## src/rtl/cim_bank_pingpong.sv

```systemverilog
// Double-buffered CIM weight store: the compute array reads the active bank as
// inverted half-word buses while a valid/ready stream fills the shadow bank.
module cim_bank_pingpong #(
    parameter  int ROWS   = 8,
    parameter  int WORD_W = 24,
    localparam int HALF_W = WORD_W / 2,
    localparam int PTR_W  = $clog2(ROWS)
) (
    input  logic                     clk,
    input  logic                     rst_n,
    input  logic                     wr_valid,
    output logic                     wr_ready,
    input  logic [WORD_W-1:0]        wr_data,
    input  logic                     load_abort,
    input  logic                     swap_req,
    output logic                     swap_ack,
    output logic                     shadow_full,
    output logic                     rd_bank,
    output logic [PTR_W-1:0]         wr_ptr,
    output logic [ROWS*HALF_W-1:0]   nW_low,
    output logic [ROWS*HALF_W-1:0]   nW_high
);

    typedef enum logic {ST_LOAD = 1'b0, ST_FULL = 1'b1} state_t;

    state_t             state_reg, state_next;
    logic               rd_bank_reg, rd_bank_next;
    logic [PTR_W-1:0]   ptr_reg, ptr_next;
    logic               ack_reg, ack_next;
    logic               wr_en;

    logic [ROWS-1:0][WORD_W-1:0] active_word;

    always_ff @(posedge clk or negedge rst_n) begin
        if (!rst_n) begin
            state_reg   <= ST_LOAD;
            rd_bank_reg <= 1'b0;
            ptr_reg     <= '0;
            ack_reg     <= 1'b0;
        end else begin
            state_reg   <= state_next;
            rd_bank_reg <= rd_bank_next;
            ptr_reg     <= ptr_next;
            ack_reg     <= ack_next;
        end
    end

    // Abort outranks both the write and the swap; swap only looks at the
    // registered FULL state, so a final-row write cannot swap in the same edge.
    always_comb begin
        state_next   = state_reg;
        rd_bank_next = rd_bank_reg;
        ptr_next     = ptr_reg;
        ack_next     = 1'b0;
        if (load_abort) begin
            state_next = ST_LOAD;
            ptr_next   = '0;
        end else if (wr_en) begin
            if (ptr_reg == PTR_W'(ROWS - 1)) begin
                ptr_next   = '0;
                state_next = ST_FULL;
            end else begin
                ptr_next = ptr_reg + PTR_W'(1);
            end
        end else if (state_reg == ST_FULL && swap_req) begin
            state_next   = ST_LOAD;
            rd_bank_next = ~rd_bank_reg;
            ack_next     = 1'b1;
        end
    end

    always_comb begin
        wr_ready    = (state_reg == ST_LOAD);
        shadow_full = (state_reg == ST_FULL);
        wr_en       = wr_valid && (state_reg == ST_LOAD) && !load_abort;
        swap_ack    = ack_reg;
        rd_bank     = rd_bank_reg;
        wr_ptr      = ptr_reg;
    end

    generate
        for (genvar gi = 0; gi < ROWS; gi++) begin : g_row
            logic [WORD_W-1:0] word0_reg;
            logic [WORD_W-1:0] word1_reg;

            // Writes land in whichever bank is not currently being read.
            always_ff @(posedge clk or negedge rst_n) begin
                if (!rst_n) begin
                    word0_reg <= '0;
                    word1_reg <= '0;
                end else if (wr_en && ptr_reg == PTR_W'(gi)) begin
                    if (rd_bank_reg)
                        word0_reg <= wr_data;
                    else
                        word1_reg <= wr_data;
                end
            end

            assign active_word[gi] = rd_bank_reg ? word1_reg : word0_reg;
            assign nW_low[gi*HALF_W +: HALF_W]  = ~active_word[gi][HALF_W-1:0];
            assign nW_high[gi*HALF_W +: HALF_W] = ~active_word[gi][WORD_W-1:HALF_W];
        end
    endgenerate

endmodule

```

## config.mk

```make
export PLATFORM = asap7
export DESIGN_NAME = cim_bank_pingpong
export DESIGN_NICKNAME = d
export VERILOG_FILES = /design/src/rtl/cim_bank_pingpong.sv
export SDC_FILE = /design/constraint.sdc
export NUM_CORES = 1
export LEC_CHECK = 0
export BUFFER_PORTS_ARGS = -buffer_cell BUFx2_ASAP7_75t_R
export CORE_MARGIN = 1
export CORE_UTILIZATION = 60
export CORNER = BC
export CTS_CLUSTER_DIAMETER = 10
export DETAILED_ROUTE_END_ITERATION = 12
export GPL_ROUTABILITY_DRIVEN = 0
export GPL_TIMING_DRIVEN = 0
export HOLD_SLACK_MARGIN = 10.0
export PLACE_DENSITY = 0.88
export RECOVER_POWER = 100
export SLEW_MARGIN = 5
export SYNTH_ARGS = -nofsm -noshare
export SYNTH_HDL_FRONTEND = slang
export SYNTH_SLANG_ARGS = --single-unit
```

## constraint.sdc

```tcl
# times in ps, capacitances in fF
create_clock -name clk -period 269 [get_ports clk]
set_clock_uncertainty 20 [all_clocks]
set_input_delay 67.25 -clock clk [delete_from_list [all_inputs] [get_ports clk]]
set_output_delay 67.25 -clock clk [all_outputs]
set_load 0.5 [all_outputs]
```

==> results.md, run 1 <==
Pwr
- **Net Sw Power** 1.67 mW
- **internal power** 3.96 mW
- **peak ir drop on the vdd network** 9100 uV
- **pwr/cell area** 16600 mW/mm^2
- **clock network fraction of design power** 0.276
- **Leakage Power** 196 nW
- **Seq pwr share** 0.458
- **fraction of power spent switching nets** 0.297
- **Comb pwr share** 0.267

Synthesis
- **number of distinct library cells after synthesis** 31
- **share of synthesized area occupied by flip-flops and latches** 0.529
- **post-synthesis compound-gate area fraction** 0.236
- **Cell Area, Synth** 280 sq um
- **number of warnings reported in the yosys synthesis log** 1
- **ys flop type** DFFASRHQNx1
- **#FFs+latches synth** 390
- **synthesized-area fraction occupied by and/or/nand/nor cells** 0.159
- **combinational family with the most area after synthesis** compound AO/OA/AOI/OAI gates
- **Post-Syn Area per Cell** 0.148 sq um
- **XOR/XNOR share of the synthesized area** 0.000574
- **share of synthesized registers carrying an async set or reset** 1.00
- **adder-cell area share of the yosys netlist** 0
- **synthesized netlist cell count** 1888

Timing
- **post-route worst hold slack** 12.7 ps
- **number of endpoints with negative hold slack in the final report** 0
- **Min Clock Period, post-route** 319 ps
- **setup repair after global routing missed its margin** yes
- **pins over their slew limit** 181
- **Worst Max-Slew Pin Slew** 437 ps
- **setup TNS** -9426 ps
- **final setup slack of the worst path** -49.7 ps
- **fraction of the cycle the final worst path needs** 1.18
- **normalized max-slew margin** -0.365
- **achievable frequency** 3.14 GHz
- **endpoints failing setup** 256

Setup path
- **depth of the worst register-to-register path** 7
- **endpoint of the worst register-to-register path** g_row[3].word1_reg[11]$_DFFE_PN0P_
- **largest fanout of any net on the critical path** 8
- **critical path capture point type** primary output
- **slowest cell on the critical path** DFFASRHQNx1
- **cells along the critical path** BUFx6f > BUFx12f > BUFx12f > AND2x2 > AO21x1 > BUFx2
- **delay contributed by the slowest stage of the critical path** 47 ps
- **setup slack of the most critical reg-to-reg path** 15 ps
- **data required time at the worst endpoint** 182 ps
- **most numerous cell on the critical path** BUFx12f
- **Crit path arrival time** 231 ps
- **startpoint type of the worst setup path** flip-flop
- **worst reg2reg path startpoint** rd_bank$_DFFE_PN0P_
- **classification of the worst setup path** flip-flop to primary output

Placed design
- **Place WS** -3.23 ps
- **placed inst area** 319 sq um
- **PortBufs** 226
- **half-perimeter wire length after placement** 5460 microns

Routing
- **average wire per standard cell** 2.90 microns
- **Via density** 7.84
- **Post-route DRC** 0
- **total vias in the final route** 21520
- **1st-pass router iterations** 4
- **starting DRC count in detailed routing** 677
- **final wirelength** 7980 microns
- **Final ANT Viol Nets** 0

Die
- **num rows** 79
- **placeable core region** 460 sq um
- **number of top-level pins** 228
- **chip height** 23.6 microns
- **die area** 556 sq um
- **x dimension of the die** 23.6 microns
- **initial core utilization** 0.608

Run
- **Max-cap violations** 2

Clock network
- **clk sinks** 390
- **CTS tree** built
- **worst skew pair latency** 72 ps
- **Clock H-tree levels** 1
- **root buffer cell** BUFx8
- **number of buffers created by CTS** 20
- **clock slew at reported path FFs** 16 ps
- **Max Buffers Root-to-Sink** 3

Worst hold path
- **type of the most critical hold path** input port to flip-flop
- **hold_sp** wr_data[0]
- **hold depth** 3
- **Hold EP** g_row[0].word1_reg[0]$_DFFE_PN0P_

Global route
- **vias in the first global route** 19017
- **gr usage total** 0.166
- **total global routing overflow** 0
- **maximum number of pins on one net before global-route repair** 123
- **first-pass GRT wire length** 11400 microns

Finish
- **fill cell total of the finished layout** 2058
- **highest-count cells in the layout ignoring fill and taps** AO21x1, DFFASRHQNx1, TIEHIx1, BUFx2, AND2x2
- **Layout Nets** 2604
- **total non-filler cell area in the finished layout** 338 sq um
- **area overhead of the layout relative to synthesis** 21.0%
- **share of post-route cells with drive strength above 1** 0.300
- **most frequent standard cell in the layout excluding fill and tap cells** AO21x1
- **Antenna Diode Count** 0
- **post-layout utilization of the core** 0.736

Outcome
- **violations in the final reports** capacitance limit, slew limit, setup timing
- **run status** finished with violations

==> through the flow <==
stage	instances	power (mW)
4_1_cts	2737	5.55
6_report	2746	5.63
3_5_place_dp	2664	3.97
3_3_place_gp	2661	3.99
5_1_grt	2746	5.74
2_1_floorplan	2277	3.52
==> cell type report <==
class / instances / area, sq um / share of cell area
Sequential cell: 390 / 148 / 0.437
Buffer: 175 / 19.9 / 0.0587
Multi-Input combinational cell: 1196 / 112 / 0.332
Timing Repair Buffer: 277 / 23.0 / 0.0679
Tie cell: 390 / 17.1 / 0.0504
Tap cell: 158 / 4.61 / 0.0136
Clock inverter: 6 / 0.510 / 0.00151
Inverter: 125 / 5.60 / 0.0165
Clock buffer: 29 / 7.51 / 0.0222
==> power groups by stage <==
stage	logic, mW	clock network [mW]	registers (mW)
detailed placement	1.37	0	2.60
finish	1.50	1.55	2.58
global placement	1.35	0	2.65
CTS	1.45	1.54	2.56
floorplan	0.950	0	2.57
global route	1.55	1.60	2.59
==> cells in the mapped netlist (all sizes together), types with 4 or more instances <==
cell | n | area, sq um
OA21 | 73 | 7.45
OR3 | 28 | 2.45
AND2 | 198 | 17.3
AO21 | 499 | 43.7
AND3 | 103 | 9.03
DFFASRHQN | 390 | 148
INV | 125 | 5.57
NOR2 | 97 | 8.49
NAND2 | 59 | 5.28
AOI21 | 125 | 14.6
BUF | 176 | 15.7
AND4 | 4 | 0.408
==> metal layers <==
layer / global-route usage / routed length (microns)
M3: 0.339 / 3890
M5: 0.0353 / 332
M7: 0 / 0
M2: 0.380 / 2090
M4: 0.0674 / 1650
M6: 0 / 17
==> kinds of logic after synthesis <==
family                    after synthesis
AOI/OAI and AO/OA                     699
xor gates and xnor gates                1
buffers and inverters                 301
DFF                                   390
other                                   1
and+or+nand+nor                       496
==> worst max-delay path by stage <==
stage / start / endpoint
after floorplan: rd_bank$_DFFE_PN0P_ / nW_low[59]
after global placement: rst_n / g_row[2].word0_reg[18]$_DFFE_PN0P_
after detailed placement: rd_bank$_DFFE_PN0P_ / nW_high[34]
after CTS: rd_bank$_DFFE_PN0P_ / nW_high[19]
after global routing: rd_bank$_DFFE_PN0P_ / nW_high[91]
final: rd_bank$_DFFE_PN0P_ / nW_low[60]
==> repair_timing <==
item | in CTS | in global routing
hold endpoints to repair | 96 | 1
hold buffers | 30 | 1
endpoints found under the setup margin | 193 | 193
gates cloned | 7 | 6
setup buffers | 2 | 2
resized for setup | 172 | 81
==> critical path: cells and delay by family (launching register included) <==
family	cells	cell delay [ps]
AO/OA/AOI/OAI	1	19
AND/OR/NAND/NOR	1	14
flip-flops	1	47
buffers and inverters	4	73
No activity file was read; power rests on OpenSTA's default activity.
==> inputs of run 2 (changes only) <==
--- a/config.mk
+++ b/config.mk
@@ -8,4 +8,6 @@
 export BUFFER_PORTS_ARGS = -buffer_cell BUFx2_ASAP7_75t_R
+export CELL_PAD_IN_SITES_DETAIL_PLACEMENT = 0
+export CELL_PAD_IN_SITES_GLOBAL_PLACEMENT = 1
 export CORE_MARGIN = 1
-export CORE_UTILIZATION = 60
+export CORE_UTILIZATION = 48
 export CORNER = BC
@@ -16,3 +18,3 @@
 export HOLD_SLACK_MARGIN = 10.0
-export PLACE_DENSITY = 0.88
+export PLACE_DENSITY = 0.86
 export RECOVER_POWER = 100
==> constraint.sdc (replaced) <==
# times in ps, capacitances in fF
create_clock -name clk -period 269 [get_ports clk]
set_clock_uncertainty 20 [all_clocks]
set_input_delay 40.35 -clock clk [delete_from_list [all_inputs] [get_ports clk]]
set_output_delay 40.35 -clock clk [all_outputs]
set_load 0.5 [all_outputs]
==> results.md, run 2 (synthesis gave the netlist of run 1 again) <==
Outcome
- **run status** finished with violations
- **violations in the final reports** capacitance limit, slew limit, setup timing

Pwr
- **post-layout total power** 5.83 mW
- **Net Sw Power** 1.73 mW
- **pwr/cell area** 17000 mW/mm^2
- **Seq pwr share** 0.442
- **clock network fraction of design power** 0.293
- **Comb pwr share** 0.265
- **Leakage Power** 198 nW
- **peak ir drop on the vdd network** 6110 uV
- **fraction of power spent switching nets** 0.296
- **internal power** 4.10 mW

Die
- **die area** 683 sq um
- **num rows** 89
- **x dimension of the die** 26.1 microns
- **number of top-level pins** 228
- **initial core utilization** 0.483
- **placeable core region** 579 sq um
- **chip height** 26.1 microns

Clock network
- **root buffer cell** BUFx8
- **Max Buffers Root-to-Sink** 3
- **clk sinks** 390
- **Clock H-tree levels** 1
- **number of buffers created by CTS** 22
- **worst skew pair latency** 70 ps
- **CTS tree** built
- **clock slew at reported path FFs** 14 ps

Timing
- **final setup slack of the worst path** -20.5 ps
- **fraction of the cycle the final worst path needs** 1.08
- **Min Clock Period, post-route** 290 ps
- **number of endpoints with negative hold slack in the final report** 0
- **achievable frequency** 3.45 GHz
- **normalized max-slew margin** -0.258
- **setup repair after global routing missed its margin** yes
- **pins over their slew limit** 200
- **endpoints failing setup** 233
- **Worst Max-Slew Pin Slew** 403 ps

Global route
- **M3 routing resource usage after global routing** 0.304
- **maximum number of pins on one net before global-route repair** 110
- **vias in the first global route** 19001
- **first-pass GRT wire length** 12100 microns
- **most used routing layer in global routing** M2
- **M2 Resource Use GR** 0.349
- **M4 global-route usage** 0.0470
- **total global routing overflow** 0
- **gr usage total** 0.148

Setup path
- **slowest cell on the critical path** DFFASRHQNx1
- **classification of the worst setup path** flip-flop to primary output
- **data required time at the worst endpoint** 209 ps
- **startpoint type of the worst setup path** flip-flop
- **total stage count of the critical path** 6
- **Crit path arrival time** 229 ps
- **critical path capture point type** primary output
- **cells along the critical path** BUFx6f > BUFx12f > BUFx12f > AND2x2 > AO21x1 > BUFx2
- **gate family responsible for the most delay along the worst path** buffers and inverters
- **largest fanout of any net on the critical path** 10
- **CP bufs+invs** 4
- **delay contributed by the slowest stage of the critical path** 47 ps
- **most numerous cell on the critical path** BUFx12f
- **depth of the worst register-to-register path** 9

Routing
- **1st-pass router iterations** 4
- **Final ANT Viol Nets** 0
- **average wire per standard cell** 3.02 microns
- **total vias in the final route** 21929
- **starting DRC count in detailed routing** 528
- **Post-route DRC** 0
- **Via density** 7.74
- **final wirelength** 8570 microns

Finish
- **post-layout utilization of the core** 0.593
- **total area of multi-input combinational cells** 112 sq um
- **area overhead of the layout relative to synthesis** 22.8%
- **post-route insts no fill** 2832
- **highest-count cells in the layout ignoring fill and taps** AO21x1, DFFASRHQNx1, TIEHIx1, BUFx2, AND2x2
- **footprint of the flip-flops and latches** 148 sq um
- **share of post-route cells with drive strength above 1** 0.318
- **most frequent standard cell in the layout excluding fill and tap cells** AO21x1
- **fill cell total of the finished layout** 3003
- **Antenna Diode Count** 0
- **Layout Nets** 2669

Placed design
- **Placed Cells incl. Taps** 2684
- **half-perimeter wire length after placement** 5640 microns
- **Place WS** 22.1 ps
- **PortBufs** 226

Run
- **Max-cap violations** 2

Worst hold path
- **type of the most critical hold path** input port to flip-flop
- **hold depth** 4

-- run 2: cell types whose count changed in the layout (fill, tap and decap cells not counted), moves of 2 or more --
| cell | previous run | this run |
|---|---|---|
| INVx3 | 5 | 3 |
| BUFx2 | 241 | 337 |
| BUFx12 | 2 | 4 |
| AND2x2 | 164 | 167 |
| BUFx6f | 23 | 26 |
| AND2x4 | 34 | 31 |
| BUFx16f | 18 | 20 |
| BUFx3 | 139 | 109 |
| BUFx12f | 27 | 20 |
-- run 2: worst paths after layout --
check / from / end / slack (ps)
min in group asynchronous: rst_n / g_row[4].word1_reg[1]$_DFFE_PN0P_ / 48
hold reg to reg: g_row[2].word0_reg[12]$_DFFE_PN0P_ / g_row[2].word0_reg[12]$_DFFE_PN0P_ / 20
setup / recovery: rd_bank$_DFFE_PN0P_ / nW_low[84] / -21
hold / removal: wr_data[2] / g_row[4].word1_reg[2]$_DFFE_PN0P_ / 12
setup reg to reg: rd_bank$_DFFE_PN0P_ / g_row[1].word1_reg[20]$_DFFE_PN0P_ / -4
max in group asynchronous: rst_n / g_row[0].word0_reg[10]$_DFFE_PN0P_ / -11
-- run 2: stage by stage --
| stage | area, sq um | setup TNS [ps] | hold WS, ps |
|---|---|---|---|
| after CTS | 341 | -2361 | 10.0 |
| after floorplan | 297 | 0 | 3.45 |
| after global routing | 343 | -4671 | 10.7 |
| final | 343 | -2916 | 12.4 |
| after global placement | 318 | -111576 | 18.4 |
| after detailed placement | 320 | 0 | 18.8 |
-- run 2: final cells by class --
type	instances	area share
Sequential cell	390	0.430
Multi-Input combinational cell	1196	0.327
Timing Repair Buffer	339	0.0773
Buffer	176	0.0565
Tie cell	390	0.0497
Clock buffer	33	0.0251
Inverter	125	0.0163
Tap cell	178	0.0151
Clock inverter	5	0.00276
-- run 2: power groups by stage --
stage | Combinational [mW] | Sequential, mW | Clock (mW)
2_1_floorplan | 0.950 | 2.57 | 0
3_3_place_gp | 1.36 | 2.65 | 0
3_5_place_dp | 1.38 | 2.60 | 0
4_1_cts | 1.51 | 2.56 | 1.71
5_1_grt | 1.60 | 2.59 | 1.76
6_report | 1.54 | 2.58 | 1.71
-- run 2: per-layer routing --
metal	share of wire	vias to the layer above	wire length, microns
M5	0.027	5	232
M7	0	-	0
M2	0.31	12287	2700
M3	0.49	2061	4200
M4	0.17	234	1430
M6	0.00082	0	7
M1	-	7342	-
-- run 2: timing repair --
| item | in CTS | in global routing |
|---|---|---|
| setup buffers | 1 | 2 |
| pin swaps | 0 | 1 |
| cloned | 2 | 7 |
| endpoints found under the hold margin | 295 | 0 |
| hold buffers | 98 | 0 |
| setup endpoints to repair | 193 | 193 |
-- run 2: worst min-delay path, stage by stage --
cell and delay, ps:
BUFx2 10, BUFx2 16, BUFx2 28, AO21x1 21
==> inputs of run 3 (changes only) <==
Settings changed: CELL_PAD_IN_SITES_DETAIL_PLACEMENT 0 to 1, CORE_ASPECT_RATIO set to 0.5.
==> results.md, run 3 (synthesis gave the netlist of run 1 again) <==
Outcome
- **run status** finished with violations
- **violations in the final reports** capacitance limit, slew limit, setup timing

Finish
- **highest-count cells in the layout ignoring fill and taps** AO21x1, DFFASRHQNx1, TIEHIx1, BUFx2, AND2x2
- **Antenna Diode Count** 0
- **area overhead of the layout relative to synthesis** 20.7%
- **Layout Nets** 2655
- **most frequent standard cell in the layout excluding fill and tap cells** AO21x1
- **footprint of the flip-flops and latches** 148 sq um
- **total area of multi-input combinational cells** 111 sq um
- **fill cell total of the finished layout** 4156
- **post-layout utilization of the core** 0.592
- **total non-filler cell area in the finished layout** 337 sq um
- **share of post-route cells with drive strength above 1** 0.312

Global route
- **gr usage total** 0.153
- **total global routing overflow** 0
- **first-pass GRT wire length** 12700 microns
- **vias in the first global route** 19864
- **maximum number of pins on one net before global-route repair** 112

Worst hold path
- **type of the most critical hold path** input port to flip-flop
- **hold depth** 6
- **hold_sp** wr_data[12]
- **Hold EP** g_row[1].word1_reg[12]$_DFFE_PN0P_

Setup path
- **Crit path arrival time** 441 ps
- **critical path capture point type** async pin
- **worst reg2reg path startpoint** rd_bank$_DFFE_PN0P_
- **data required time at the worst endpoint** 341 ps
- **endpoint of the worst register-to-register path** g_row[5].word1_reg[19]$_DFFE_PN0P_
- **classification of the worst setup path** input port to async pin
- **startpoint type of the worst setup path** input port
- **depth of the worst register-to-register path** 9
- **setup slack of the most critical reg-to-reg path** -21 ps
- **largest fanout of any net on the critical path** 111

Timing
- **post-route worst hold slack** 11.4 ps
- **setup repair after global routing missed its margin** yes
- **Worst Max-Slew Pin Slew** 385 ps
- **final setup slack of the worst path** -100 ps
- **number of endpoints with negative hold slack in the final report** 0
- **Min Clock Period, post-route** 369 ps
- **achievable frequency** 2.71 GHz
- **normalized max-slew margin** -0.203
- **pins over their slew limit** 109
- **endpoints failing setup** 519
- **setup TNS** -15010 ps
- **fraction of the cycle the final worst path needs** 1.37

Run
- **Max-cap violations** 1

Placed design
- **PortBufs** 226
- **Place WS** 18.4 ps
- **placed inst area** 319 sq um
- **half-perimeter wire length after placement** 5890 microns

Clock network
- **CTS tree** built
- **Clock H-tree levels** 1
- **clock slew at reported path FFs** 18 ps
- **clk sinks** 390
- **worst skew pair latency** 74 ps
- **Max Buffers Root-to-Sink** 3
- **number of buffers created by CTS** 19
- **root buffer cell** BUFx8

Routing
- **final wirelength** 9050 microns
- **total vias in the final route** 22464
- **starting DRC count in detailed routing** 616
- **1st-pass router iterations** 4
- **Post-route DRC** 0
- **Via density** 8.04
- **average wire per standard cell** 3.24 microns
- **Final ANT Viol Nets** 0

Die
- **chip height** 19.1 microns
- **initial core utilization** 0.490
- **x dimension of the die** 36.1 microns
- **die area** 689 sq um
- **placeable core region** 570 sq um
- **number of top-level pins** 228
- **num rows** 62

Pwr
- **Leakage Power** 191 nW
- **pwr/cell area** 16600 mW/mm^2
- **peak ir drop on the vdd network** 6230 uV

[run 3: how the worst max path moves through the flow]
stage	from	endpoint	depth (start not counted)
floorplan	wr_ptr[0]$_DFFE_PN0P_	g_row[3].word0_reg[17]$_DFFE_PN0P_	6
detailed placement	rd_bank$_DFFE_PN0P_	nW_low[35]	6
global route	rd_bank$_DFFE_PN0P_	nW_low[92]	6
CTS	rd_bank$_DFFE_PN0P_	nW_low[60]	5
global placement	rst_n	g_row[4].word1_reg[10]$_DFFE_PN0P_	1
finish	rst_n	g_row[4].word0_reg[10]$_DFFE_PN0P_	8
[run 3: worst max-delay path, stage by stage]
cell and delay, ps:
BUFx2 10, BUFx2 12, BUFx2 12, BUFx4 16, BUFx2 17, BUFx24 23
BUFx2 93, BUFx16f 45
[run 3: report_power, final]
part | internal [mW] | switching, mW
clock | 0.761 | 0.767
combinational | 0.816 | 0.678
sequential | 2.33 | 0.247
[run 3: cell type report]
cell class	instances	share of cell area
Inverter	125	0.0163
Tap cell	156	0.0135
Clock buffer	30	0.0216
Multi-Input combinational cell	1196	0.330
Timing Repair Buffer	330	0.0766
Sequential cell	390	0.438
Buffer	174	0.0520
Clock inverter	4	0.00117
Tie cell	390	0.0506
[run 3: metal layers]
| layer | up-vias | routed length (microns) | global-route usage |
|---|---|---|---|
| M1 | 7313 | - | - |
| M2 | 12636 | 2770 | 0.349 |
| M3 | 2201 | 4540 | 0.326 |
| M4 | 312 | 1430 | 0.0457 |
| M5 | 2 | 309 | 0.0297 |
| M6 | 0 | 3 | 0 |
| M7 | - | 0 | 0 |
[run 3: repair_timing]
item / 4_1_cts / 5_1_grt
setup buffers: 3 / 1
pin swaps: 1 / 0
hold buffers: 90 / 0
endpoints found under the setup margin: 193 / 231
gates cloned: 5 / 2
hold endpoints to repair: 312 / 0
[run 3: stage by stage]
| stage | cells | power (mW) |
|---|---|---|
| 2_1_floorplan | 2277 | 3.52 |
| 3_3_place_gp | 2659 | 4.00 |
| 3_5_place_dp | 2662 | 3.98 |
| 4_1_cts | 2792 | 5.54 |
| 5_1_grt | 2795 | 5.71 |
| 6_report | 2795 | 5.60 |
